**src/rtl/mem_arbiter_pkg.sv**
```systemverilog
// Shared types for the memory arbiter: FSM state encoding and requester IDs.
package mem_arb_pkg;

    typedef enum logic [1:0] {
        IDLE   = 2'b00,
        ACCESS = 2'b01,
        DONE   = 2'b10
    } state_t;

    localparam logic OWN_CORE = 1'b0;
    localparam logic OWN_DMA  = 1'b1;

endpackage

```
**src/rtl/mem_arbiter_arb_pick.sv**
```systemverilog
// Combinational winner select between core and DMA requests.
// MEM_ARBITER_RR_EN selects round-robin on contention; otherwise core always wins.
module arb_pick
    import mem_arb_pkg::*;
(
    input  logic core_req,
    input  logic dma_req,
`ifdef MEM_ARBITER_RR_EN
    input  logic last_owner,
`endif
    output logic grant,
    output logic valid
);

    always_comb begin
        valid = core_req | dma_req;
        grant = OWN_CORE;
        if (core_req && dma_req) begin
`ifdef MEM_ARBITER_RR_EN
            // Contention goes to whoever did not hold the previous grant.
            grant = (last_owner == OWN_CORE) ? OWN_DMA : OWN_CORE;
`else
            grant = OWN_CORE;
`endif
        end else if (dma_req) begin
            grant = OWN_DMA;
        end
    end

endmodule

```
**src/rtl/mem_arbiter.sv**
```systemverilog
// Single-outstanding arbiter between the core and a DMA port on one shared memory.
// Optional round-robin contention policy under MEM_ARBITER_RR_EN.
module mem_arbiter
    import mem_arb_pkg::*;
#(
    parameter int AW = 32,
    parameter int DW = 32
) (
    input  logic          clk,
    input  logic          reset,
    input  logic          core_req,
    input  logic          core_we,
    input  logic [AW-1:0] core_addr,
    input  logic [DW-1:0] core_wdata,
    output logic          core_done,
    output logic [DW-1:0] core_rdata,
    input  logic          dma_req,
    input  logic          dma_we,
    input  logic [AW-1:0] dma_addr,
    input  logic [DW-1:0] dma_wdata,
    output logic          dma_done,
    output logic [DW-1:0] dma_rdata,
    output logic          mem_en,
    output logic          mem_we,
    output logic [AW-1:0] mem_addr,
    output logic [DW-1:0] mem_wdata,
    input  logic [DW-1:0] mem_rdata,
    input  logic          mem_ready,
    output logic          busy,
    output logic          owner
);

    state_t          r_state;
    logic            r_mem_en;
    logic            r_mem_we;
    logic [AW-1:0]   r_mem_addr;
    logic [DW-1:0]   r_mem_wdata;
    logic            r_core_done;
    logic            r_dma_done;
    logic [DW-1:0]   r_core_rdata;
    logic [DW-1:0]   r_dma_rdata;
    logic            r_busy;
    logic            r_owner;
    logic            w_grant;
    logic            w_valid;
`ifdef MEM_ARBITER_RR_EN
    logic            r_last_owner;
`endif

    arb_pick u_arb_pick (
        .core_req   (core_req),
        .dma_req    (dma_req),
`ifdef MEM_ARBITER_RR_EN
        .last_owner (r_last_owner),
`endif
        .grant      (w_grant),
        .valid      (w_valid)
    );

    always_ff @(posedge clk or negedge reset) begin
        if (!reset) begin
            r_state      <= IDLE;
            r_mem_en     <= 1'b0;
            r_mem_we     <= 1'b0;
            r_mem_addr   <= '0;
            r_mem_wdata  <= '0;
            r_core_done  <= 1'b0;
            r_dma_done   <= 1'b0;
            r_core_rdata <= '0;
            r_dma_rdata  <= '0;
            r_busy       <= 1'b0;
            r_owner      <= OWN_CORE;
`ifdef MEM_ARBITER_RR_EN
            r_last_owner <= OWN_CORE;
`endif
        end else begin
            r_core_done <= 1'b0;
            r_dma_done  <= 1'b0;
            case (r_state)
                IDLE: begin
                    if (w_valid) begin
                        r_owner  <= w_grant;
`ifdef MEM_ARBITER_RR_EN
                        r_last_owner <= w_grant;
`endif
                        r_mem_en <= 1'b1;
                        r_busy   <= 1'b1;
                        if (w_grant == OWN_DMA) begin
                            r_mem_we    <= dma_we;
                            r_mem_addr  <= dma_addr;
                            r_mem_wdata <= dma_wdata;
                        end else begin
                            r_mem_we    <= core_we;
                            r_mem_addr  <= core_addr;
                            r_mem_wdata <= core_wdata;
                        end
                        r_state <= ACCESS;
                    end
                end
                ACCESS: begin
                    // Command is held from the grant; requester inputs are ignored here.
                    if (mem_ready) begin
                        if (!r_mem_we) begin
                            if (r_owner == OWN_DMA) begin
                                r_dma_rdata <= mem_rdata;
                            end else begin
                                r_core_rdata <= mem_rdata;
                            end
                        end
                        if (r_owner == OWN_DMA) begin
                            r_dma_done <= 1'b1;
                        end else begin
                            r_core_done <= 1'b1;
                        end
                        r_mem_en <= 1'b0;
                        r_busy   <= 1'b0;
                        r_state  <= DONE;
                    end
                end
                DONE: begin
                    r_state <= IDLE;
                end
                default: begin
                    r_state <= IDLE;
                end
            endcase
        end
    end

    assign mem_en     = r_mem_en;
    assign mem_we     = r_mem_we;
    assign mem_addr   = r_mem_addr;
    assign mem_wdata  = r_mem_wdata;
    assign core_done  = r_core_done;
    assign dma_done   = r_dma_done;
    assign core_rdata = r_core_rdata;
    assign dma_rdata  = r_dma_rdata;
    assign busy       = r_busy;
    assign owner      = r_owner;

endmodule

```
**config.mk**
```make
export PLATFORM = ihp-sg13g2
export DESIGN_NAME = mem_arbiter
export DESIGN_NICKNAME = d
export VERILOG_FILES = /design/src/rtl/mem_arbiter_pkg.sv /design/src/rtl/mem_arbiter_arb_pick.sv /design/src/rtl/mem_arbiter.sv
export SDC_FILE = /design/constraint.sdc
export NUM_CORES = 1
export LEC_CHECK = 0
export BUFFER_PORTS_ARGS = -buffer_cell sg13g2_buf_2
export CAP_MARGIN = 20
export CORE_ASPECT_RATIO = 0.75
export CORE_MARGIN = 25
export CORE_UTILIZATION = 48
export CTS_CLUSTER_SIZE = 8
export DETAILED_ROUTE_END_ITERATION = 8
export PLACE_DENSITY = 0.87
export SYNTH_ARGS = -nofsm -noshare
export SYNTH_HDL_FRONTEND = slang
export SYNTH_HIERARCHICAL = 1
export SYNTH_SLANG_ARGS = --single-unit
```
**constraint.sdc**
```tcl
create_clock -name clk -period 1.46 [get_ports clk]
set_input_delay 0.073 -clock clk [delete_from_list [all_inputs] [get_ports clk]]
set_output_delay 0.073 -clock clk [all_outputs]
set_load 0.05 [all_outputs]
```
==> results.json, run 1 <==
{
  "die_area_um2": 39610,
  "cts.clk_slew.worst_paths_ns": 0.02,
  "vdd_ir_drop_max_uv": 9807,
  "nWellTaps": 0,
  "combinationalPowerShare": 0.349,
  "dp_hpwl_mm": 23.87,
  "cp_max_fo": 8,
  "ant_nets": 0,
  "cts_tree": "built",
  "grt_pass1_vias": 5462,
  "grt-ovfl-total": 0,
  "clk_latency_ns": 0.37,
  "rows": 33,
  "dieWidth_um": 221.6,
  "hold_class": "input port to register",
  "place.gp.congestion": 0.6377,
  "p_int_mw": 13.22,
  "power.switching_mw": 6.617,
  "cts_buffers": 49,
  "drcViolationCount": 0,
  "start_util": 0.4974,
  "antenna_cells": 0,
  "cp-end-kind": "register",
  "grt_max_degree": 17,
  "hold_viol_final": 0,
  "layout-drive-gt1-share": 0.4155,
  "tns_ns": 0,
  "clock_path_buffers": 3,
  "core_area_um2": 21320,
  "num-fill-cells": 663,
  "finClkSkew_ns": 0.01883,
  "metal3_length_mm": 14.38,
  "area_delta_synth_final_pct": 61.00,
  "fin_ws_ns": 0.08676,
  "yosysUniqueCellTypes": 17,
  "seq_power_share": 0.416,
  "die_y_um": 178.7,
  "vias": 5201,
  "drtIter0Drc": 384,
  "p_clk_frac": 0.234,
  "setup_viol": 0,
  "synth.avg_cell_area_um2": 28.74,
  "worst_pin_slew_ns": 0.2659,
  "rsz0062_at_grt": "false",
  "netlist_area_um2": 10600,
  "port_buffers": 300,
  "swShare": 0.3336,
  "yosysSeqAreaShare": 0.6237,
  "fin_crit_ns": 1.373,
  "avgViaCountPerCell": 5.857,
  "total_leakage_power_nw": 471.9,
  "clkSinkCount": 135,
  "drv_cap": 0,
  "drv_fanout": 1,
  "dr.pass1.iters": 5,
  "synth.net_count": 536,
  "netlist_instances": 369,
  "critPathKind": "input port to register",
  "slew_viol_final": 0,
  "wl_metal4_mm": 1.502,
  "start_kind": "input port",
  "outcome": "finished with violations",
  "ys_ff_latch": 135,
  "grtUsageTotal": 0.1157,
  "grt_pass1_wl_mm": 49.10,
  "antenna_found_initial": 0,
  "fin_nets": 1050,
  "violations": "max-fanout violations",
  "crit_required_ns": 1.70,
  "hold_slack_ns": 0.01312,
  "cts_htree_levels": 5,
  "postRouteWirelength_mm": 35.36,
  "finish.utilization": 0.8009,
  "wl_per_cell_um": 39.82,
  "route.layer.metal2.wl_mm": 19.46,
  "cp.arrival_ns": 1.61,
  "yosys_warnings": 4,
  "max_freq_mhz": 728.2,
  "timing.final.crit_share": 0.9406,
  "cts_root_buf": "buf_8",
  "power.density_nw_per_um2": 1162,
  "dp_slack_ns": 0.1930,
  "pin_count": 301,
  "slew_headroom": 0.8940
}
-- metrics by stage --
stage,instance area (um^2),cells,power (mW)
final,17070,888,19.84
after global routing,17070,888,20.43
after CTS,16940,880,19.66
after detailed placement,13550,711,14.78
after global placement,13550,711,14.63
after floorplan,10600,369,12.49
-- synthesized netlist by cell type, drive strengths merged --
cell | count | area share
a21o | 1 | 0.0012
buf | 24 | 0.029
dfrbpq | 135 | 0.62
inv | 3 | 0.0015
mux2 | 195 | 0.33
nand2 | 1 | 0.00068
nand3b | 1 | 0.0012
nor2 | 3 | 0.0021
nor2b | 1 | 0.00086
nor3 | 3 | 0.0039
o21ai | 1 | 0.00086
or2 | 1 | 0.00086
-- critical path, cell delays in order --
cell,delay (ns)
buf_2,0.06
nor2b_1,0.23
buf_1,0.24
buf_1,0.28
mux2_1,0.22
dlygate4sd3_1,0.39
mux2_1,0.13
-- final cells by class --
cell class | instances | area, um^2 | share of cell area
clock inverter | 7 | 38.10 | 0.002232
multi-input combinational | 207 | 3669 | 0.2149
clock buffer | 49 | 1504 | 0.08811
sequential | 135 | 6613 | 0.3874
timing repair buffer | 487 | 5231 | 0.3064
inverter | 3 | 16.33 | 0.0009565
-- path summary, 6_finish.rpt --
kind                                    start  depth (start not counted)  slack [ns]       endpoint
worst max-delay path                  dma_req                          7        0.09  mem_wdata[18]
worst max register to register     r_state[0]                          4        0.17   mem_addr[23]
max in group asynchronous               reset                          4        0.93   mem_addr[31]
min in group asynchronous               reset                          2        0.09  mem_wdata[29]
worst min-delay path            core_wdata[2]                          3        0.01   mem_wdata[2]
worst min register to register     r_state[1]                          1        0.26     r_state[0]
-- metal layers --
layer,global-route usage,vias up,share of wire
Metal5,0,-,0.00057
Metal4,0.008375,3,0.042
Metal3,0.1681,179,0.41
Metal2,0.3032,2540,0.55
Metal1,-,2479,-
-- cells in the final DEF, fill, tap and decap left out --
| cell type | n |
|---|---|
| buf_2 | 312 |
| mux2_1 | 191 |
| dfrbpq_1 | 135 |
| dlygate4sd3_1 | 121 |
| buf_1 | 52 |
| buf_8 | 35 |
| buf_16 | 16 |
| inv_1 | 10 |
| mux2_2 | 4 |
| nor2_1 | 3 |
| nor3_2 | 2 |
| nand3b_1 | 1 |
| nor3_1 | 1 |
| nand2_1 | 1 |
| o21ai_1 | 1 |
| a21o_1 | 1 |
| or2_1 | 1 |
| nor2b_1 | 1 |
-- cell families (layout without fill, tap and decap cells) --
family                 after synthesis  count (layout)  synth area share
AO/OA/AOI/OAI                        2               2          0.002053
AND/OR/NAND/NOR                     10              10          0.009582
flip-flops                         135             135            0.6237
multiplexers                       195             195            0.3344
buffers and inverters               27             546           0.03029
-- what timing repair did --
item / in CTS / in global routing
resized for setup: 0 / 0
hold buffers: 113 / 8
endpoints found under the setup margin: 0 / 0
setup buffers: 0 / 0
endpoints found under the hold margin: 108 / 5
-- flip-flops by register name, indices dropped and copies added, names as in the netlist, 2 cells and up --
| register | flops |
|---|---|
| dma_rdata | 32 |
| mem_addr | 32 |
| r_state | 2 |
| mem_wdata | 32 |
| core_rdata | 32 |
-- power by group through the flow --
stage / clock network, mW / registers (mW) / logic, mW
after global routing: 4.84 / 8.38 / 7.21
after CTS: 4.61 / 8.18 / 6.87
after detailed placement: 0 / 8.17 / 6.61
after floorplan: 0 / 11.0 / 1.52
after global placement: 0 / 8.12 / 6.51
final: 4.65 / 8.26 / 6.93
Note: power is estimated with default switching activity, not from simulation.
==> inputs of run 2 (changes only) <==
CORE_UTILIZATION = 52   (was 48)
PLACE_DENSITY = 0.93   (was 0.87)
clock period = 1.8 ns   (was 1.46 ns; I/O delays follow)
==> run 2 against run 1 <==
The flow still finishes with violations (max-fanout violations). Largest power group unchanged. Register-to-register slack gained 0.17 ns. Clock power shrank 19%. Design area shrank 5.5%. Clock skew shrank 0.0071 ns. Cell count shrank 6.8%.
==> results.json, run 2 (synthesized netlist as in run 1, its figures left out) <==
{
  "clkSinkCount": 135,
  "combinationalPowerShare": 0.345,
  "layout_common_cells": "buf_2 (305), mux2_1 (191), dfrbpq_1 (135)",
  "final-instance-count-excl-fill": 828,
  "fin_ws_ns": 0.3393,
  "p_clk_frac": 0.236,
  "crit_required_ns": 2.04,
  "rsz0062_at_grt": "false",
  "post-cts-setup-buffer-count": 0,
  "start_util": 0.5340,
  "drcViolationCount": 0,
  "nWellTaps": 0,
  "grt_pass1_wl_mm": 48.36,
  "postRouteWirelength_mm": 34.46,
  "dp_hpwl_mm": 23.70,
  "clock_path_buffers": 3,
  "dpl-instance-area_um2": 13490,
  "start_kind": "register",
  "mostFrequentLayoutCell": "buf_2",
  "power.switching_mw": 5.373,
  "crit_family": "simple AND/OR/NAND/NOR gates",
  "cts_htree_levels": 5,
  "grt_pass1_vias": 5291,
  "die_y_um": 173.7,
  "drv_fanout": 1,
  "critPathKind": "register to register",
  "port_buffers": 300,
  "power.density_nw_per_um2": 991.2,
  "finClkSkew_ns": 0.01177,
  "hold_viol_final": 0,
  "drtIter0Drc": 396,
  "grt_max_degree": 17,
  "wl_per_cell_um": 41.62,
  "post-place-cells": 704,
  "slew_viol_final": 0,
  "pin_count": 301,
  "cts_root_buf": "buf_8",
  "die_area_um2": 37320,
  "violations": "max-fanout violations",
  "clk_latency_ns": 0.36,
  "worst_pin_slew_ns": 0.4129,
  "cp_cell_sequence": "nand3b_1 > nor3_2 > buf_2 > mux2_1",
  "cts.clk_slew.worst_paths_ns": 0.03,
  "avgViaCountPerCell": 6.083,
  "dr.pass1.iters": 4,
  "slew_headroom": 0.8353,
  "grt-ovfl-total": 0,
  "fin_nets": 990,
  "grtUsageTotal": 0.1207,
  "power_mw": 16.00,
  "hold_class": "input port to register",
  "route.layer.metal2.wl_mm": 19.01,
  "cpMaxStageDelayCell": "nor3_2",
  "antenna_cells": 0,
  "vdd_ir_drop_max_uv": 8016,
  "total_leakage_power_nw": 420.8,
  "seq_power_share": 0.420,
  "place.gp.congestion": 0.6393,
  "tns_ns": 0,
  "area_delta_synth_final_pct": 52.22,
  "metal3_length_mm": 14.26,
  "timing.final.crit_share": 0.8115,
  "ant_nets": 0,
  "cp_slowest_stage_delay_ns": 0.41,
  "vias": 5037,
  "rows": 32,
  "wl_metal4_mm": 1.114,
  "p_int_mw": 10.63,
  "fin_area_um2": 16140,
  "core_area_um2": 19860,
  "cp.arrival_ns": 1.70,
  "cts_buffers": 49,
  "max_freq_mhz": 684.6,
  "fin_crit_ns": 1.461,
  "setup_viol": 0,
  "outcome": "finished with violations",
  "layout-drive-gt1-share": 0.4384,
  "drv_cap": 0,
  "cp-end-kind": "register",
  "cp_max_fo": 8,
  "cts_tree": "built",
  "dp_slack_ns": 0.3735,
  "swShare": 0.3358,
  "antenna_found_initial": 0,
  "dieWidth_um": 214.9,
  "crit_buf_inv": 1
}
run 2: changes by cell type in the layout (fill, tap and decap cells not counted), sizes merged:
cell / before / now
dlygate4sd3: 121 / 68
buf: 415 / 408
run 2: final cells by class:
| type | count | area (um^2) |
|---|---|---|
| clock buffer | 49 | 1504 |
| inverter | 3 | 16.33 |
| multi-input combinational | 207 | 3669 |
| sequential | 135 | 6613 |
| clock inverter | 7 | 38.10 |
| fill | 606 | 3716 |
| timing repair buffer | 427 | 4300 |
run 2: worst paths after layout:
path / endpoint / slack (ns) / startpoint / cells past startpoint
min reg2reg: r_state[0] / 0.28 / r_state[1] / 1
max in group asynchronous: core_rdata[13] / 1.10 / reset / 4
max reg2reg: core_rdata[10] / 0.34 / r_state[0] / 4
max: core_rdata[10] / 0.34 / r_state[0] / 4
min in group asynchronous: mem_wdata[8] / 0.12 / reset / 2
min: mem_wdata[8] / 0.02 / core_wdata[8] / 3
run 2: worst reg2reg max path: stages (launching register included):
cell and delay, ns:
dfrbpq_1 0.21, nand3b_1 0.26, nor3_2 0.41, buf_2 0.26, mux2_1 0.21
run 2: metal layers:
| metal | track usage | vias to the layer above | share of wire |
|---|---|---|---|
| Metal1 | - | 2349 | - |
| Metal2 | 0.3203 | 2498 | 0.55 |
| Metal3 | 0.1734 | 184 | 0.41 |
| Metal4 | 0.002664 | 6 | 0.032 |
| Metal5 | 0.0007544 | - | 0.0022 |
run 2: power groups by stage:
stage / Clock (mW) / Sequential, mW / Combinational, mW
6_report: 3.77 / 6.72 / 5.52
3_5_place_dp: 0 / 6.65 / 5.32
3_3_place_gp: 0 / 6.60 / 5.22
4_1_cts: 3.74 / 6.67 / 5.46
2_1_floorplan: 0 / 8.89 / 1.23
5_1_grt: 3.94 / 6.81 / 5.72
run 2: what timing repair did:
item	in CTS	in global routing
hold endpoints to repair	88	2
hold buffers	66	2
gates resized for setup	0	0
run 2: stage by stage:
step | hold WS [ns] | utilization
CTS | 0.0008779 | 0.8112
detailed placement | 0.2602 | 0.6793
global placement | 0.2551 | 0.6793
floorplan | 0.1870 | -
finish | 0.01531 | 0.8129
global route | 0.001505 | 0.8129
==> inputs of run 3 (changes only) <==
ABC_AREA = 1   (was default)
CORE_UTILIZATION = 49   (was 52)
PLACE_DENSITY = 0.87   (was 0.93)
clock period = 1.5 ns   (was 1.8 ns; I/O delays follow)
==> run 3 against run 2 <==
The run still ends with max-fanout violations unresolved. Design area rose by 13%. Maximum frequency rose by 16%. Sequential cell count did not move. Critical endpoint is now mem_wdata[19]. Wire length rose by 20%.
==> results.json, run 3 <==
{
  "clk_latency_ns": 0.37,
  "cp.arrival_ns": 1.47,
  "crit_buf_inv": 4,
  "die_area_um2": 41570,
  "layout-drive-gt1-share": 0.3019,
  "synth_area_leaders": "dfrbpq_1 (57%), nand2_1 (8.2%), o21ai_1 (5.3%), nand3_1 (5.2%), a21oi_1 (5.0%)",
  "yosys-top-cells-count": "dfrbpq_1 (135), nand2_1 (131), o21ai_1 (68)",
  "tns_ns": 0,
  "layout_common_cells": "buf_2 (309), dlygate4sd3_1 (157), dfrbpq_1 (135)",
  "start_util": 0.5086,
  "dp_hpwl_mm": 25.87,
  "cts.clk_slew.worst_paths_ns": 0.03,
  "violations": "max-fanout violations",
  "crit_family": "buffers and inverters",
  "combinationalPowerShare": 0.354,
  "synth.avg_cell_area_um2": 17.39,
  "pin_count": 301,
  "yosysSeqAreaShare": 0.5728,
  "worstSetupStartpoint": "r_state[1]",
  "synth.net_count": 831,
  "cpMaxStageDelayCell": "nand3_1",
  "cp_slowest_stage_delay_ns": 0.21,
  "power.density_nw_per_um2": 1045,
  "clock_path_buffers": 3,
  "fin_nets": 1391,
  "synth_top_area_frac": 0.5728,
  "dp_slack_ns": 0.2947,
  "hold_viol_final": 0,
  "r2r_slack_ns": 0.24,
  "timing.final.crit_share": 0.8389,
  "swShare": 0.3579,
  "mostFrequentLayoutCell": "buf_2",
  "final-instance-count-excl-fill": 1229,
  "grt_max_degree": 17,
  "worst_pin_slew_ns": 0.2672,
  "finish.utilization": 0.8031,
  "fin_ws_ns": 0.2417,
  "fin_crit_ns": 1.258,
  "r2r_end": "mem_wdata[19]",
  "cts_htree_levels": 5,
  "hold_class": "input port to register",
  "ant_nets": 0,
  "grtUsageTotal": 0.1305,
  "setup_viol": 0,
  "postRouteWirelength_mm": 41.23,
  "drtIter0Drc": 702,
  "synth_area_leader_cell": "dfrbpq_1",
  "antenna_found_initial": 0,
  "post-place-cells": 1016,
  "cp_cell_sequence": "inv_4 > nand3_1 > inv_4 > buf_1 > buf_1 > nor2_1 > a21oi_1",
  "power.switching_mw": 6.819,
  "synthMostInstantiatedCell": "dfrbpq_1",
  "rows": 34,
  "grt_pass1_wl_mm": 59.59,
  "seq_power_share": 0.407,
  "port_buffers": 300,
  "slew_viol_final": 0,
  "drv_fanout": 1,
  "core_area_um2": 22700,
  "drv_cap": 0,
  "cp_num_cells": 7,
  "die_y_um": 182.9,
  "dr.pass1.iters": 4,
  "r2r-start": "r_state[1]",
  "total_leakage_power_nw": 494.9,
  "area_delta_synth_final_pct": 57.93,
  "avgViaCountPerCell": 6.107,
  "cts_tree": "built",
  "post-cts-setup-buffer-count": 0,
  "outcome": "finished with violations",
  "nWellTaps": 0,
  "place.gp.congestion": 0.5801,
  "vdd_ir_drop_max_uv": 33780,
  "grt_pass1_vias": 7190,
  "cts_buffers": 49,
  "rr_worst_depth": 7,
  "cp_max_fo": 8,
  "yosys_warnings": 4,
  "slew_headroom": 0.8934,
  "yosysUniqueCellTypes": 20,
  "cp-end-kind": "register",
  "vias": 7505,
  "ys.flop_type": "dfrbpq_1",
  "dieWidth_um": 227.2,
  "wl_per_cell_um": 33.55,
  "min_from": "core_addr[3]",
  "netlist_instances": 664,
  "grt-ovfl-total": 0,
  "cts_root_buf": "buf_8",
  "max_freq_mhz": 794.7,
  "antenna_cells": 0,
  "crit_required_ns": 1.72,
  "ys_ff_latch": 135,
  "rsz0062_at_grt": "false",
  "critPathKind": "register to register",
  "p_int_mw": 12.23,
  "p_clk_frac": 0.239,
  "clkSinkCount": 135,
  "start_kind": "register",
  "netlist_area_um2": 11550,
  "drcViolationCount": 0,
  "finClkSkew_ns": 0.01116,
  "setup.worst_path.end": "mem_wdata[19]"
}
-- run 3: cell types whose count changed after synthesis, moves of 8 or more --
cell | previous run | this run
nand2_1 | 1 | 131
o21ai_1 | 1 | 68
mux2_1 | 191 | 0
buf_4 | 2 | 12
nand2b_1 | 0 | 64
nor2_1 | 3 | 64
buf_2 | 10 | 18
a21oi_1 | 0 | 64
nand3_1 | 0 | 66
-- run 3: final cells by class --
cell class                      instances  area [um^2]
Clock buffer                           49         1504
Multi-Input combinational cell        465         3885
Clock inverter                          7        38.10
Sequential cell                       135         6613
Inverter                               11        79.83
Fill cell                             761         4469
Timing Repair Buffer                  562         6113
-- run 3: worst register-to-register path, stage by stage (launching register included) --
cell and delay, ns:
dfrbpq_1 0.20, inv_4 0.03, nand3_1 0.21, inv_4 0.09, buf_1 0.19, buf_1 0.19, nor2_1 0.07, a21oi_1 0.14
-- run 3: through the flow --
stage | hold slack, ns | cell area (um^2) | power, mW
2_1_floorplan | 0.1559 | 11550 | 12.14
3_3_place_gp | 0.2592 | 14130 | 13.79
3_5_place_dp | 0.2529 | 14130 | 13.95
4_1_cts | 0.009325 | 18230 | 18.75
5_1_grt | 0.01991 | 18230 | 19.79
6_report | 0.02382 | 18230 | 19.05
-- run 3: worst min path at each step --
stage                          end  slack [ns]  cells after the start
finish                 mem_addr[3]        0.02                      4
global route          mem_addr[23]        0.02                      4
CTS                    mem_addr[5]       0.009                      4
detailed placement      r_state[0]        0.25                      2
global placement    core_rdata[25]        0.26                      3
floorplan               r_state[0]        0.16                      1
-- run 3: power groups by stage --
stage	registers (mW)	clock network, mW	logic (mW)
3_3_place_gp	7.66	0	6.13
4_1_cts	7.68	4.49	6.58
2_1_floorplan	10.2	0	1.92
3_5_place_dp	7.69	0	6.25
5_1_grt	7.86	4.76	7.17
6_report	7.75	4.56	6.75
-- run 3: kinds of logic (layout without fill, tap and decap cells) --
logic type | Yosys count | after routing | synth area share
AND/OR/NAND/NOR | 332 | 332 | 0.2317
AO/OA/AOI/OAI | 133 | 133 | 0.1048
buffers and inverters | 64 | 629 | 0.09068
flip-flops | 135 | 135 | 0.5728
-- run 3: what timing repair did --
| item | in CTS | in global routing |
|---|---|---|
| setup endpoints to repair | 0 | 0 |
| gates resized for setup | 0 | 0 |
| endpoints found under the hold margin | 131 | 0 |
| hold buffers | 157 | 0 |
-- run 3: layer usage --
metal   vias up  track usage  wire length, um
Metal2     3552       0.3530            21740
Metal4        0      0.02970             4530
Metal5        -            0                0
Metal3      529       0.1639            14960
Metal1     3424            -                -
